## config.mk

```make
export PLATFORM = ihp-sg13g2
export DESIGN_NAME = fifo
export DESIGN_NICKNAME = d
export VERILOG_FILES = /design/src/rtl/fifo.sv
export SDC_FILE = /design/constraint.sdc
export NUM_CORES = 1
export LEC_CHECK = 0
export BUFFER_PORTS_ARGS = -buffer_cell sg13g2_buf_2
export CORE_UTILIZATION = 49
export CTS_CLUSTER_DIAMETER = 200
export DETAILED_ROUTE_END_ITERATION = 10
export PLACE_DENSITY_LB_ADDON = 0.08
export SLEW_MARGIN = 40
export SYNTH_ARGS = -nofsm -noshare
export SYNTH_HDL_FRONTEND = slang
export SYNTH_SLANG_ARGS = --single-unit
```

## constraint.sdc

```tcl
create_clock -name clk -period 3.6 [get_ports clk]
set_input_delay 0.18 -clock clk [delete_from_list [all_inputs] [get_ports clk]]
set_output_delay 0.18 -clock clk [all_outputs]
set_load 0.05 [all_outputs]
```

## src/rtl/fifo.sv

```systemverilog
// Single-clock 8 x 24-bit synchronous FIFO with Empty/Full/AlmostEmpty/AlmostFull flags and a read-side flush.
// Optional macro FIFO_OUTREG_EN adds an output register after the read register, giving two cycles of read latency.
module fifo #(
    parameter int DATA_WIDTH = 24,
    parameter int DEPTH      = 8,
    parameter int AE_LEVEL   = 1,
    parameter int AF_LEVEL   = 7
) (
    input  logic                  clk,
    input  logic                  reset,
    input  logic [DATA_WIDTH-1:0] Data,
    input  logic                  WrEn,
    input  logic                  RdEn,
    input  logic                  RPReset,
    output logic [DATA_WIDTH-1:0] Q,
    output logic                  Empty,
    output logic                  Full,
    output logic                  AlmostEmpty,
    output logic                  AlmostFull
);
    localparam int AW = $clog2(DEPTH);
    localparam int CW = AW + 1;
    localparam logic [CW-1:0] DEPTH_C = CW'(DEPTH);
    localparam logic [CW-1:0] AE_C    = CW'(AE_LEVEL);
    localparam logic [CW-1:0] AF_C    = CW'(AF_LEVEL);

    logic [DATA_WIDTH-1:0] mem [DEPTH];

    logic [AW-1:0]         wr_ptr_q, wr_ptr_d;
    logic [AW-1:0]         rd_ptr_q, rd_ptr_d;
    logic [CW-1:0]         count_q, count_d;
    logic [DATA_WIDTH-1:0] rd_data_q, rd_data_d;
    logic                  wr_accept;
    logic                  rd_accept;

    // Flags decode the registered count, so acceptance always uses the pre-edge state.
    assign Empty       = (count_q == '0);
    assign Full        = (count_q == DEPTH_C);
    assign AlmostEmpty = (count_q <= AE_C);
    assign AlmostFull  = (count_q >= AF_C);

    always_comb begin
        wr_accept = WrEn && !Full && !RPReset;
        rd_accept = RdEn && !Empty && !RPReset;
        wr_ptr_d  = wr_ptr_q;
        rd_ptr_d  = rd_ptr_q;
        count_d   = count_q;
        rd_data_d = rd_data_q;
        if (RPReset) begin
            rd_ptr_d = wr_ptr_q;
            count_d  = '0;
        end else begin
            if (wr_accept) begin
                wr_ptr_d = wr_ptr_q + 1'b1;
            end
            if (rd_accept) begin
                rd_ptr_d  = rd_ptr_q + 1'b1;
                rd_data_d = mem[rd_ptr_q];
            end
            case ({wr_accept, rd_accept})
                2'b10:   count_d = count_q + 1'b1;
                2'b01:   count_d = count_q - 1'b1;
                default: count_d = count_q;
            endcase
        end
    end

    // Storage is never reset; a read and write never share an address in the same cycle.
    always_ff @(posedge clk) begin
        if (wr_accept && !reset) begin
            mem[wr_ptr_q] <= Data;
        end
    end

    always_ff @(posedge clk) begin
        if (reset) begin
            wr_ptr_q  <= '0;
            rd_ptr_q  <= '0;
            count_q   <= '0;
            rd_data_q <= '0;
        end else begin
            wr_ptr_q  <= wr_ptr_d;
            rd_ptr_q  <= rd_ptr_d;
            count_q   <= count_d;
            rd_data_q <= rd_data_d;
        end
    end

`ifdef FIFO_OUTREG_EN
    logic                  rd_valid_q, rd_valid_d;
    logic [DATA_WIDTH-1:0] q_out_q, q_out_d;

    // The output stage only advances behind an accepted read; a flush freezes it.
    always_comb begin
        rd_valid_d = rd_accept;
        q_out_d    = q_out_q;
        if (rd_valid_q && !RPReset) begin
            q_out_d = rd_data_q;
        end
    end

    always_ff @(posedge clk) begin
        if (reset) begin
            rd_valid_q <= 1'b0;
            q_out_q    <= '0;
        end else begin
            rd_valid_q <= rd_valid_d;
            q_out_q    <= q_out_d;
        end
    end

    assign Q = q_out_q;
`else
    assign Q = rd_data_q;
`endif

endmodule

```

## ihp-sg13g2_excerpts/config.mk

```make
# From ihp-sg13g2/config.mk (excerpt)
# A value set with ?= is a default, which the design's own settings replace.
export DONT_USE_CELLS += \
sg13g2_lgcp_1 \
sg13g2_sighold \
sg13g2_slgcp_1 \
sg13g2_dfrbp_2
export MIN_ROUTING_LAYER    ?= Metal2
export MAX_ROUTING_LAYER    ?= Metal5
```

## ihp-sg13g2_excerpts/tech.lef

```lef
# From ihp-sg13g2/lef/sg13g2_tech.lef (excerpt)
LAYER Metal2
  TYPE ROUTING ;
  DIRECTION VERTICAL ;
  PITCH 0.48 ;
  WIDTH 0.20 ;
END Metal2
LAYER Metal3
  TYPE ROUTING ;
  DIRECTION HORIZONTAL ;
  PITCH 0.42 ;
  WIDTH 0.20 ;
END Metal3
LAYER Metal4
  TYPE ROUTING ;
  DIRECTION VERTICAL ;
  PITCH 0.48 ;
  WIDTH 0.20 ;
END Metal4
LAYER Metal5
  TYPE ROUTING ;
  DIRECTION HORIZONTAL ;
  PITCH 0.42 ;
  WIDTH 0.20 ;
END Metal5
# From ihp-sg13g2/lef/sg13g2_stdcell.lef (excerpt)
SITE CoreSite
  CLASS CORE ;
  SIZE 0.48 BY 3.78 ;
END CoreSite
```

## ihp-sg13g2_excerpts/setRC.tcl

```tcl
# From ihp-sg13g2/setRC.tcl (excerpt)
# kohm/um and pF/um, for estimates until the routed wires are extracted.
set_layer_rc -layer Metal2 -resistance 2.53519E-03 -capacitance 1.69121E-04
set_layer_rc -layer Metal3 -resistance 1.54329E-03 -capacitance 1.82832E-04
set_layer_rc -layer Metal4 -resistance 6.31424E-04 -capacitance 1.66454E-04
set_layer_rc -layer Metal5 -resistance 6.84051E-04 -capacitance 8.57431E-05
set_wire_rc -signal -resistance 2.07259E-03 -capacitance 1.73072E-04
set_wire_rc -clock -resistance 2.48603E-03 -capacitance 1.44812E-04
```

## ihp-sg13g2_excerpts/cells.lib

```liberty
/* Excerpt of the cell library that the flow read, with its values unchanged. Cells: for some kinds
   of gate, the type with the most instances after synthesis of the first run. Some cells of the
   worst setup path after layout of the first run are included. Some of that path's arcs have their
   delay table, with only the index points near the path's slews and loads. The other tables are
   samples, cut to their first index points. Everything else is left out. */
/* ihp-sg13g2/lib/sg13g2_stdcell_typ_1p20V_25C.lib */
library (sg13g2_stdcell_typ_1p20V_25C) {
  delay_model : table_lookup;
  capacitive_load_unit (1,pf);
  leakage_power_unit : "1pW";
  time_unit : "1ns";
  voltage_unit : "1V";
  input_threshold_pct_fall : 50;
  input_threshold_pct_rise : 50;
  nom_temperature : 25;
  nom_voltage : 1.2;
  output_threshold_pct_fall : 50;
  output_threshold_pct_rise : 50;
  slew_lower_threshold_pct_fall : 20;
  slew_lower_threshold_pct_rise : 20;
  slew_upper_threshold_pct_fall : 80;
  slew_upper_threshold_pct_rise : 80;
  operating_conditions (sg13g2_stdcell_typ_1p20V_25C) {
    process : 1;
    temperature : 25;
    voltage : 1.2;
  }
  power_lut_template (POWER_7x7ds1) {
    variable_1 : input_transition_time;
    variable_2 : total_output_net_capacitance;
  }
  lu_table_template (TIMING_DELAY_7x7ds1) {
    variable_1 : input_net_transition;
    variable_2 : total_output_net_capacitance;
  }
  power_lut_template (passive_POWER_7x1ds1) {
    variable_1 : input_transition_time;
  }
  cell (sg13g2_a21oi_1) {
    area : 9.072;
    cell_leakage_power : 114.477;
    pin (Y) {
      direction : "output";
      function : "!((A1*A2)+B1)";
    }
    pin (A1) {
      direction : "input";
      capacitance : 0.00301392;
      rise_capacitance : 0.00298592;
      fall_capacitance : 0.00304192;
    }
    pin (A2) {
      direction : "input";
      capacitance : 0.00304949;
      rise_capacitance : 0.00309582;
      fall_capacitance : 0.00300316;
    }
    pin (B1) {
      direction : "input";
      capacitance : 0.00287829;
      rise_capacitance : 0.0029488;
      fall_capacitance : 0.00280779;
    }
  }
  cell (sg13g2_buf_1) {
    area : 7.2576;
    pin (X) {
      direction : "output";
      function : "A";
      timing () {
        related_pin : "A";
        timing_sense : positive_unate;
        timing_type : combinational;
        cell_fall (TIMING_DELAY_7x7ds1) {
          index_1 ("0.0966, 0.174, 0.3294");
          index_2 ("0.0234, 0.039");
          values ( \
            "0.142136, 0.177085", \
            "0.163464, 0.198522", \
            "0.194589, 0.229552" \
          );
        }
      }
    }
    pin (A) {
      direction : "input";
      capacitance : 0.00226339;
      rise_capacitance : 0.00229273;
      fall_capacitance : 0.00223405;
    }
  }
  cell (sg13g2_buf_4) {
    area : 14.5152;
    cell_leakage_power : 337.354;
    pin (X) {
      direction : "output";
      function : "A";
    }
    pin (A) {
      direction : "input";
      capacitance : 0.00370215;
      rise_capacitance : 0.0038592;
      fall_capacitance : 0.00354511;
    }
  }
  cell (sg13g2_dfrbpq_1) {
    area : 48.9888;
    cell_leakage_power : 510.516;
    pin (Q) {
      direction : "output";
      function : "IQ";
      timing () {
        related_pin : "CLK";
        timing_sense : non_unate;
        timing_type : rising_edge;
        cell_rise (TIMING_DELAY_7x7ds1) {
          index_1 ("0.0186, 0.0966");
          index_2 ("0.0234, 0.039, 0.0648");
          values ( \
            "0.221556, 0.264872, 0.336742", \
            "0.259702, 0.303134, 0.374646" \
          );
        }
      }
    }
    pin (CLK) {
      direction : "input";
      capacitance : 0.00276968;
      rise_capacitance : 0.00296935;
      fall_capacitance : 0.00253673;
      internal_power () {
        rise_power (passive_POWER_7x1ds1) {
          index_1 ("0.0186, 0.0966, 0.174");
          values ( \
            "0.0110468, 0.0106605, 0.0106869" \
          );
        }
      }
    }
    pin (D) {
      direction : "input";
      capacitance : 0.00141962;
      rise_capacitance : 0.00140953;
      fall_capacitance : 0.00142972;
    }
    pin (RESET_B) {
      direction : "input";
      capacitance : 0.00508666;
      rise_capacitance : 0.00509659;
      fall_capacitance : 0.00507838;
    }
    ff (IQ,IQN) {
      clear : "RESET_B'";
      clocked_on : "CLK";
      next_state : "D";
    }
  }
  cell (sg13g2_mux2_1) {
    area : 18.144;
    cell_leakage_power : 246.339;
    pin (X) {
      direction : "output";
      function : "(!S*A0)+(S*A1)";
      internal_power () {
        related_pin : "S";
        rise_power (POWER_7x7ds1) {
          index_1 ("0.0186, 0.0966, 0.174");
          index_2 ("0.001, 0.0234");
          values ( \
            "0.00907677, 0.00945737", \
            "0.00898543, 0.00934673", \
            "0.00895423, 0.00924473" \
          );
        }
      }
    }
    pin (A0) {
      direction : "input";
      capacitance : 0.00278055;
      rise_capacitance : 0.00282301;
      fall_capacitance : 0.00273808;
    }
    pin (A1) {
      direction : "input";
      capacitance : 0.00288461;
      rise_capacitance : 0.0029269;
      fall_capacitance : 0.00284232;
    }
    pin (S) {
      direction : "input";
      capacitance : 0.00505031;
      rise_capacitance : 0.00509659;
      fall_capacitance : 0.00500403;
    }
  }
  cell (sg13g2_nor4_2) {
    area : 21.7728;
    pin (Y) {
      direction : "output";
      function : "!(A+B+C+D)";
      timing () {
        related_pin : "C";
        timing_sense : negative_unate;
        timing_type : combinational;
        cell_rise (TIMING_DELAY_7x7ds1) {
          index_1 ("0.0186, 0.0966");
          index_2 ("0.001, 0.0468, 0.078");
          values ( \
            "0.0914896, 0.366506, 0.550948", \
            "0.115165, 0.392629, 0.577629" \
          );
        }
      }
    }
    pin (A) {
      direction : "input";
      capacitance : 0.00575888;
      rise_capacitance : 0.00569235;
      fall_capacitance : 0.0058254;
    }
    pin (B) {
      direction : "input";
      capacitance : 0.00571716;
      rise_capacitance : 0.00569981;
      fall_capacitance : 0.0057345;
    }
    pin (C) {
      direction : "input";
      capacitance : 0.00567206;
      rise_capacitance : 0.00570015;
      fall_capacitance : 0.00564397;
    }
    pin (D) {
      direction : "input";
      capacitance : 0.00553397;
      rise_capacitance : 0.00571868;
      fall_capacitance : 0.00534926;
    }
  }
  cell (sg13g2_o21ai_1) {
    area : 9.072;
    cell_leakage_power : 126.64;
    pin (Y) {
      direction : "output";
      function : "!((A1+A2)*B1)";
      timing () {
        related_pin : "A2";
        timing_sense : negative_unate;
        timing_type : combinational;
        cell_fall (TIMING_DELAY_7x7ds1) {
          index_1 ("0.0186, 0.0966, 0.174");
          index_2 ("0.0234, 0.039");
          values ( \
            "0.133673, 0.19786", \
            "0.168741, 0.233757", \
            "0.197652, 0.26575" \
          );
        }
      }
    }
    pin (A1) {
      direction : "input";
      capacitance : 0.00337155;
      rise_capacitance : 0.00346418;
      fall_capacitance : 0.00327892;
    }
    pin (A2) {
      direction : "input";
      capacitance : 0.0033406;
      rise_capacitance : 0.00352754;
      fall_capacitance : 0.00315366;
    }
    pin (B1) {
      direction : "input";
      capacitance : 0.00320963;
      rise_capacitance : 0.00329962;
      fall_capacitance : 0.00311964;
    }
  }
}
```

# == Use of the excerpt's cells after synthesis of the first run ==
# synth_cells_by_type
lib_cell,n,total_area_um2
dfrbpq_1,226,11071.5
mux2_1,168,3048.2
a21oi_1,59,535.2
buf_4,33,479.0
o21ai_1,33,299.4
buf_1,20,145.2
nor4_2,2,43.5
other types (27),194,3959.0
all cells,735,19581.0

# == Worst setup path after layout of the first run, arc by arc ==
# With extracted wires. A load is pins plus wire; the timer also models wire resistance, so a delay can differ from the table's value at that load.
# layout_launch
path_kind,register to register
launch_clock_arrival_ns,0.2898
# layout_path_arcs
lib_cell,pins,edges,input_wire_delay_ns,in_slew_ns,fanout,load_pF,cell_delay_ns
dfrbpq_1,CLK to Q,rise to rise,0.0000,0.0254,6,0.0235,0.2250
or3_1,A to X,rise to rise,0.0003,0.1014,6,0.0246,0.1784
o21ai_1,A2 to Y,rise to fall,0.0003,0.1066,6,0.0242,0.1758
buf_1,A to X,fall to fall,0.0003,0.1552,4,0.0235,0.1583
nor4_2,C to Y,fall to rise,0.0002,0.0801,5,0.0397,0.3440
buf_1,A to X,rise to rise,0.0003,0.3786,6,0.0524,0.2896
buf_1,A to X,rise to rise,0.0014,0.2191,8,0.0722,0.3152
mux2_1,S to X,rise to fall,0.0006,0.2976,1,0.0052,0.2298
# layout_path_end
arrival_ns,2.2092
required_time_ns,3.7680
setup_slack_ns,1.5588

==> impl_metrics.json, run 1 <==
{
  "ff2ff_path_depth": 7,
  "drt_iter0_drc": 270,
  "dr.pass1.iters": 4,
  "tritoncts": "built",
  "diodes": 0,
  "die-area_mm2": 0.0552,
  "wl_per_cell_um": 30.4,
  "grt_max_degree": 9,
  "ys_seq_area_share_pct": 56.5,
  "slew_viol_final": 0,
  "dpl.hpwl_um": 23000,
  "r2r_end": "mem[2][21]",
  "rsz0062_at_grt": "false",
  "vdd_drop_max_uv": 2460,
  "clkTransAtPathRegs_ps": 30,
  "drc_errors": 0,
  "cts-root-buf": "buf_8",
  "crit_end": "mem[2][21]",
  "grtUsageTotal_pct": 7.65,
  "grt_pass1_vias": 6855,
  "setup_viol": 0,
  "start_util_pct": 50.0,
  "tightest_slew_ps": 706,
  "grt-ovfl-total": 0,
  "critPathKind": "register to register",
  "r2r_start": "count_q[0]",
  "postCtsSetupBuffers": 0,
  "clk_path_buf_depth": 3,
  "layout_common_cells": "226 x dfrbpq_1, 226 x tiehi, 168 x mux2_1, 61 x buf_1, 59 x a21oi_1",
  "timing.final.ws_setup_ps": 1560,
  "synth_cell_types": 34,
  "totalNegativeSetupSlack_ps": 0,
  "num_rows": 52,
  "synth-seq-cells": 226,
  "synthTopCellsByArea": "dfrbpq_1 57%, mux2_1 16%, mux4_1 9.3%",
  "core_mm2": 0.0392,
  "ant_nets": 0,
  "yosys.area.top_type": "dfrbpq_1",
  "hold_viol": 0,
  "holdPathStages": 2,
  "finalClockSkew_ps": 7.24,
  "vias_per_cell": 5.94,
  "die_h_um": 235,
  "tap_cells": 0,
  "worstSetupStartpoint": "count_q[0]",
  "antenna_found_initial": 0,
  "syn2layout_area_growth_pct": 14.6,
  "clock_latency_ps": 290,
  "crit_fanout": 8,
  "post-route-util_pct": 57.3,
  "gp_congestion": 0.478,
  "fin_nets": 1058,
  "place.port_buffers": 56,
  "fmax_mhz": 490,
  "netlist_instances": 735,
  "finalCritPeriodShare_pct": 56.7,
  "fin_crit_ps": 2040,
  "h-tree-depth": 3,
  "maxSlewHeadroom_pct": 71.8,
  "arrival_ps": 2210,
  "dp_slack_ps": 1580,
  "synth_area_mm2": 0.0196,
  "drive_gt1_share_pct": 13.0,
  "die_x_um": 235,
  "avgSynthCellArea_um2": 26.6,
  "fin_worst_hold_slack_ps": 63.5,
  "wirelength_um": 31400,
  "leakage_nw": 1190,
  "dr_total_vias": 6125,
  "cellPowerDensity_mw_per_mm2": 283,
  "status": "finished, final reports clean",
  "hold_path.class": "input port to register",
  "cts-resized-gates": 0,
  "drv_cap": 0,
  "r2r_slack_ps": 1560,
  "fin_cells": 1031,
  "ios": 57,
  "drv_fanout": 0,
  "numCtsBuffers": 38,
  "cts_hold_buf": 0,
  "synthFlopType": "dfrbpq_1",
  "synth.top_cell.area_share_pct": 56.5,
  "worstSetupStartpointType": "register",
  "critPathCaptureType": "register",
  "grt_pass1_wl_um": 49200,
  "cts_sinks": 226,
  "required_ps": 3770,
  "ys_warn_count": 1,
  "dp_cells": 989
}
==> sequential cells by signal (all words and copies together), names as in the netlist <==
signal / count
Q: 24
count_q: 4
mem: 192
rd_ptr_q: 3
wr_ptr_q: 3
==> through the flow <==
stage                     area [µm²]  total power (W)
final                          22400          0.00636
after global routing           22400          0.00652
after CTS                      22400          0.00638
after detailed placement       20700          0.00412
after global placement         20700          0.00411
after floorplan                21200          0.00405
==> layer usage <==
metal / share of wire (%) / track usage (%) / wire length (µm)
Metal2: 55 / 18.9 / 17300
Metal3: 44 / 12.3 / 13800
Metal4: 0.85 / 0.0552 / 267
Metal5: 0 / 0 / 0
==> area by class of cell <==
cell class	count	area, µm²
multi-input combinational	412	7010
inverter	6	34.5
sequential	226	11100
fill	1939	16700
timing repair buffer	119	969
clock buffer	42	1710
tie	226	1640
==> cell families after synthesis <==
| kind of cell | Yosys count | synth area share, % |
|---|---|---|
| xor+xnor | 3 | 0.222 |
| mux | 241 | 27.5 |
| buf+inv | 96 | 7.60 |
| other cells | 1 | 0.0371 |
| simple gates | 73 | 3.67 |
| flops | 226 | 56.5 |
| compound gates | 95 | 4.48 |
==> how the worst min path moves through the flow <==
| stage | start | end | slack, ps |
|---|---|---|---|
| 3_3_place_gp | mem[6][7] | mem[6][7] | 310 |
| 5_1_grt | reset | wr_ptr_q[2] | 40 |
| 3_5_place_dp | mem[5][13] | mem[5][13] | 310 |
| 2_1_floorplan | mem[4][8] | mem[4][8] | 300 |
| 6_report | reset | wr_ptr_q[2] | 60 |
| 4_1_cts | reset | wr_ptr_q[2] | 40 |
==> synth_stat cells, types with 3 or more instances <==
cell      count
nand2_1       5
dfrbpq_1    226
buf_4        33
mux2_1      168
nand2b_1      5
xor2_1        3
buf_16        4
inv_1         5
nor2b_1      25
a21oi_1      59
mux4_1       48
buf_2         9
nand3_1       7
nor2_1        7
buf_8        24
o21ai_1      33
nand3b_1      3
mux2_2       25
buf_1        20
nor3_1        5
==> worst max-delay path, cell delays in order (launching register included) <==
cell and delay (ps):
dfrbpq_1 220, or3_1 180, o21ai_1 180, buf_1 160
nor4_2 340, buf_1 290, buf_1 320, mux2_1 230
==> report_power, final <==
group          internal, W  total [W]  switching [W]
clock network      0.00151    0.00226       0.000747
registers          0.00363    0.00369      0.0000632
logic             0.000243   0.000412       0.000169
total              0.00538    0.00636       0.000979
Power figures use the tool's default switching activity.
==> run 2, diff against run 1 <==
Settings changed: ABC_AREA from default to 1.
Clock period 3.6 ns to 1.7 ns, I/O delays scaled along.
==> impl_metrics.json, run 2 <==
{
  "status": "finished, final reports clean",
  "die_h_um": 233,
  "largest_register_ffs": 192,
  "synth-seq-cells": 226,
  "dr_total_vias": 8445,
  "clock_latency_ps": 290,
  "grt_max_degree": 9,
  "r2r_start": "count_q[0]",
  "synth_cell_types": 29,
  "hold_path.class": "input port to register",
  "clkTransAtPathRegs_ps": 20,
  "worstSetupStartpoint": "count_q[0]",
  "totalNegativeSetupSlack_ps": 0,
  "drc_errors": 0,
  "yosys.cell_count.top_type": "o21ai_1",
  "gp_congestion": 0.461,
  "crit_fanout": 8,
  "cellPowerDensity_mw_per_mm2": 561,
  "fmax_mhz": 647,
  "ff2ff_path_depth": 11,
  "cts-root-buf": "buf_8",
  "maxSlewHeadroom_pct": 88.2,
  "wl_per_cell_um": 24.1,
  "drv_cap": 0,
  "critPathCaptureType": "register",
  "clk_path_buf_depth": 3,
  "crit_end": "mem[2][12]",
  "vias_per_cell": 5.49,
  "ios": 57,
  "finalClockSkew_ps": 5.55,
  "r2r_slack_ps": 150,
  "die-area_mm2": 0.0544,
  "numCtsBuffers": 38,
  "leakage_nw": 1090,
  "critPathKind": "register to register",
  "synthTopCellsByCount": "257 x o21ai_1, 226 x dfrbpq_1, 194 x nand2_1",
  "diodes": 0,
  "grt_pass1_vias": 8763,
  "syn2layout_area_growth_pct": 22.2,
  "dr.pass1.iters": 4,
  "timing.final.ws_setup_ps": 154,
  "post-route-util_pct": 60.6,
  "finalCritPeriodShare_pct": 91.0,
  "wirelength_um": 37100,
  "drv_fanout": 0,
  "grt_pass1_wl_um": 57800,
  "mostFrequentLayoutCell": "o21ai_1",
  "grtUsagemetal2_pct": 20.9,
  "tap_cells": 0,
  "drive_gt1_share_pct": 8.84,
  "synth_area_mm2": 0.0193,
  "setup_viol": 0,
  "dp_slack_ps": 217,
  "h-tree-depth": 3,
  "ys_warn_count": 1,
  "grtUsageTotal_pct": 9.04,
  "busiest_layer": "Metal2",
  "avgSynthCellArea_um2": 16.8,
  "fin_nets": 1565,
  "layout_common_cells": "257 x o21ai_1, 226 x dfrbpq_1, 226 x tiehi, 194 x nand2_1, 105 x a21oi_1",
  "vdd_drop_max_uv": 13400,
  "grt-ovfl-total": 0,
  "worstSetupStartpointType": "register",
  "largest-register": "mem",
  "tritoncts": "built",
  "required_ps": 1860,
  "rsz0062_at_grt": "false",
  "antenna_found_initial": 0,
  "min_from": "reset",
  "place.port_buffers": 56,
  "use_metal4_pct": 0,
  "start_util_pct": 49.6,
  "netlist_instances": 1147,
  "synthFlopType": "dfrbpq_1",
  "core_mm2": 0.0389,
  "metal3_usage_pct": 15.7,
  "synthTopCellsByArea": "dfrbpq_1 57%, o21ai_1 12%, nand2_1 7.3%",
  "drt_iter0_drc": 384,
  "arrival_ps": 1710,
  "ys_seq_area_share_pct": 57.4,
  "num_rows": 52,
  "slew_viol_final": 0,
  "yosys.area.top_type": "dfrbpq_1",
  "die_x_um": 233,
  "fin_crit_ps": 1550,
  "cts_sinks": 226,
  "tightest_slew_ps": 297,
  "postCtsSetupBuffers": 0,
  "ant_nets": 0,
  "dpl.hpwl_um": 27800,
  "hold_viol": 0,
  "synth.top_cell.area_share_pct": 57.4,
  "r2r_end": "mem[2][12]"
}
-- run 2: changes by cell type in the layout (fill, tap and decap cells not counted), sizes merged, moves of 18 or more --
cell         change
a21oi           +46
buf             +65
dlygate4sd3     +23
inv             +92
mux2           -177
mux4            -48
nand2          +195
nand2b          +33
nand3           +18
nor2            +40
nor2b           -23
o21ai          +224
-- run 2: metrics by stage --
| stage | cells | hold WS (ps) | area, µm² | power, W |
|---|---|---|---|---|
| floorplan | 1372 | 184 | 20900 | 0.00822 |
| global placement | 1473 | 256 | 21500 | 0.00841 |
| detailed placement | 1473 | 259 | 21500 | 0.00842 |
| CTS | 1538 | 2.70 | 23500 | 0.0133 |
| global route | 1538 | 28.6 | 23500 | 0.0136 |
| finish | 1538 | 17.9 | 23500 | 0.0132 |
-- run 2: per-layer routing --
metal,routed length [µm],up-vias,share of wire (%)
Metal5,117,-,0.32
Metal3,17500,113,47
Metal1,-,4563,-
Metal2,19000,3763,51
Metal4,558,6,1.5
-- run 2: cell families after synthesis --
kind of cell              Yosys count  synth area share (%)
buffers and inverters             181                  8.16
muxes                              16                  1.51
DFF                               226                  57.4
and+or+nand+nor                   332                  13.8
other                               1                0.0377
xor gates and xnor gates            3                 0.226
AOI/OAI and AO/OA                 388                  18.8
-- run 2: where the power goes --
part           switching [W]  total (W)  internal (W)
registers           0.000117    0.00773       0.00761
clock network        0.00159    0.00480       0.00320
logic               0.000401   0.000682      0.000281
-- run 2: worst min-delay path by stage --
stage,to,slack (ps),cells after the start
5_1_grt,count_q[2],30,4
3_3_place_gp,mem[7][14],260,3
6_report,count_q[1],20,4
2_1_floorplan,mem[3][0],180,2
3_5_place_dp,mem[3][3],260,3
4_1_cts,count_q[1],3,4
-- run 2: final cells by class --
type / count / area (µm²)
inverters: 98 / 543
fillers: 2053 / 15300
tie cells: 226 / 1640
multi-input cells: 739 / 6620
flip-flops and latches: 226 / 11100
repair buffers: 207 / 1960
clock buffers: 42 / 1710
-- run 2: repair_timing --
item                                   4_1_cts  5_1_grt
endpoints found under the hold margin       26        0
hold buffers                                23        0
resized for setup                            0        0
setup endpoints to repair                    0        0
-- run 2: worst max-delay path, cell delays in order, from the launching register on --
cell and delay [ps]:
dfrbpq_1 200, nor2_2 120, nand3_1 130, nand2_2 120, inv_4 40, nand2_2 60, nor2_2 70, nand3_1 60
buf_1 240, buf_1 230, nand2_1 80, o21ai_1 50
==> run 3, diff against run 2 <==
Settings changed: GPL_TIMING_DRIVEN from default to 0.
==> impl_metrics.json, run 3 (synthesized netlist as in run 2, its figures left out) <==
{
  "status": "finished, final reports clean",
  "vias_per_cell": 6.09,
  "critPathCaptureType": "register",
  "fin_crit_ps": 1620,
  "multiInputGateArea_mm2": 0.00663,
  "dr_total_vias": 9556,
  "cellPowerDensity_mw_per_mm2": 550,
  "place.port_buffers": 54,
  "maxSlewHeadroom_pct": 84.2,
  "syn2layout_area_growth_pct": 25.7,
  "fin_nets": 1596,
  "leakage_nw": 1060,
  "path_cells": "buf_2 -> buf_1 -> inv_1 -> buf_2 -> buf_1 -> buf_4 -> a21oi_1 -> a221oi_1 -> a21oi_1",
  "drc_errors": 0,
  "required_ps": 1860,
  "largest_register_ffs": 192,
  "tritoncts": "built",
  "r2r_end": "Q[0]",
  "dpl.hpwl_um": 39300,
  "critical_path_buf_inv_count": 6,
  "setup_viol": 0,
  "finalClockSkew_ps": 6.20,
  "metal3_usage_pct": 21.2,
  "power_switching_w": 0.00222,
  "hold_path.class": "input port to register",
  "grtUsagemetal2_pct": 30.2,
  "die_x_um": 233,
  "grtUsageTotal_pct": 12.7,
  "p_int_w": 0.0111,
  "core_mm2": 0.0389,
  "num_rows": 52,
  "ff2ff_path_depth": 9,
  "die-area_mm2": 0.0544,
  "antenna_found_initial": 0,
  "drv_cap": 0,
  "slew_viol_final": 0,
  "rsz0062_at_grt": "false",
  "arrival_ps": 1780,
  "largest-register": "mem",
  "ant_nets": 0,
  "wl_metal4_um": 3370,
  "drt_iter0_drc": 596,
  "fin_cells": 1569,
  "cp_slowest_cell": "a221oi_1",
  "dp_cells": 1501,
  "r2r_start": "rd_ptr_q[2]",
  "clkTransAtPathRegs_ps": 30,
  "finalCritPeriodShare_pct": 95.1,
  "crit_fanout": 8,
  "vdd_drop_max_uv": 14100,
  "fmax_mhz": 619,
  "totalNegativeSetupSlack_ps": 0,
  "h-tree-depth": 3,
  "wl_metal3_um": 24500,
  "hold_viol": 0,
  "drive_gt1_share_pct": 12.7,
  "grt_max_degree": 10,
  "worstSetupStartpointType": "register",
  "clock_latency_ps": 300,
  "ios": 57,
  "busiest_layer": "Metal2",
  "use_metal4_pct": 0.224,
  "tap_cells": 0,
  "grt_pass1_wl_um": 75000,
  "mostFrequentLayoutCell": "o21ai_1",
  "r2r_slack_ps": 80,
  "wl_metal2_um": 24600,
  "slowest_delay_ps": 230,
  "seqCellArea_mm2": 0.0111,
  "grt_pass1_vias": 9332,
  "p_clk_share_pct": 36.5,
  "dp_slack_ps": -275,
  "tightest_slew_ps": 397,
  "clk_path_buf_depth": 3,
  "gp_congestion": 0.457,
  "critPathKind": "register to register",
  "cts_sinks": 226,
  "power_w": 0.0133,
  "layout_common_cells": "257 x o21ai_1, 226 x tiehi, 224 x dfrbpq_1, 192 x nand2_1, 105 x a21oi_1",
  "start_util_pct": 49.6,
  "diodes": 0,
  "post-route-util_pct": 62.3,
  "fillCellCount": 2007,
  "crit_end": "Q[0]",
  "cts-root-buf": "buf_8",
  "timing.final.ws_setup_ps": 83.8,
  "drv_fanout": 0,
  "wl_per_cell_um": 33.6,
  "pwr-share-seq_pct": 58.0,
  "netSwitchingFraction_pct": 16.7,
  "numCtsBuffers": 38,
  "path_delay_family": "buffers and inverters",
  "worstSetupStartpoint": "rd_ptr_q[2]",
  "grt-ovfl-total": 0,
  "die_h_um": 233,
  "path_depth": 9,
  "p_comb_share_pct": 5.5,
  "dr.pass1.iters": 5,
  "wirelength_um": 52700
}
## run 3: repair_timing
action / 4_1_cts / 5_1_grt
setup endpoints to repair: 148 / 128
endpoints found under the hold margin: 27 / 0
hold buffers: 24 / 0
setup buffers: 1 / 0
gates cloned: 0 / 0
pin swaps: 2 / 3
gates resized for setup: 27 / 35
## run 3: through the flow
stage | hold slack, ps | area [µm²]
global placement | 257 | 21400
finish | 41.4 | 24200
global route | 36.5 | 24200
floorplan | 184 | 20900
detailed placement | 242 | 21900
CTS | 23.7 | 24100
## run 3: worst min path at each step
stage / from / to / depth (start not counted)
CTS: RPReset / rd_ptr_q[0] / 3
global placement: Data[21] / mem[3][21] / 3
detailed placement: reset / rd_ptr_q[2] / 2
floorplan: Data[0] / mem[3][0] / 2
finish: RPReset / rd_ptr_q[0] / 3
global route: RPReset / rd_ptr_q[0] / 3
## run 3: worst register-to-register path, stage delays in order, from the launching register on
cell and delay [ps]:
dfrbpq_1 160, buf_2 80, buf_1 120, inv_1 120
buf_2 170, buf_1 210, buf_4 200, a21oi_1 80
a221oi_1 230, a21oi_1 110
## run 3: layer usage
metal	vias to the layer above	share of wire (%)
Metal5	-	0.38
Metal4	20	6.4
Metal3	392	47
Metal2	4515	47
Metal1	4629	-
## run 3: area by class of cell
| cell class | instances | share of cell area, % |
|---|---|---|
| Tie cell | 226 | 6.77 |
| Sequential cell | 226 | 45.7 |
| Clock buffer | 42 | 7.05 |
| Timing Repair Buffer | 155 | 6.54 |
| Inverter | 98 | 2.25 |
| Multi-Input combinational cell | 739 | 27.4 |
| Buffer | 83 | 4.31 |
## run 3: power by group through the flow
stage | logic (W) | registers [W] | clock network [W]
final | 0.000735 | 0.00772 | 0.00487
after global routing | 0.000814 | 0.00774 | 0.00505
after CTS | 0.000714 | 0.00772 | 0.00485
after detailed placement | 0.000671 | 0.00777 | 0
after global placement | 0.000641 | 0.00777 | 0
after floorplan | 0.000464 | 0.00776 | 0
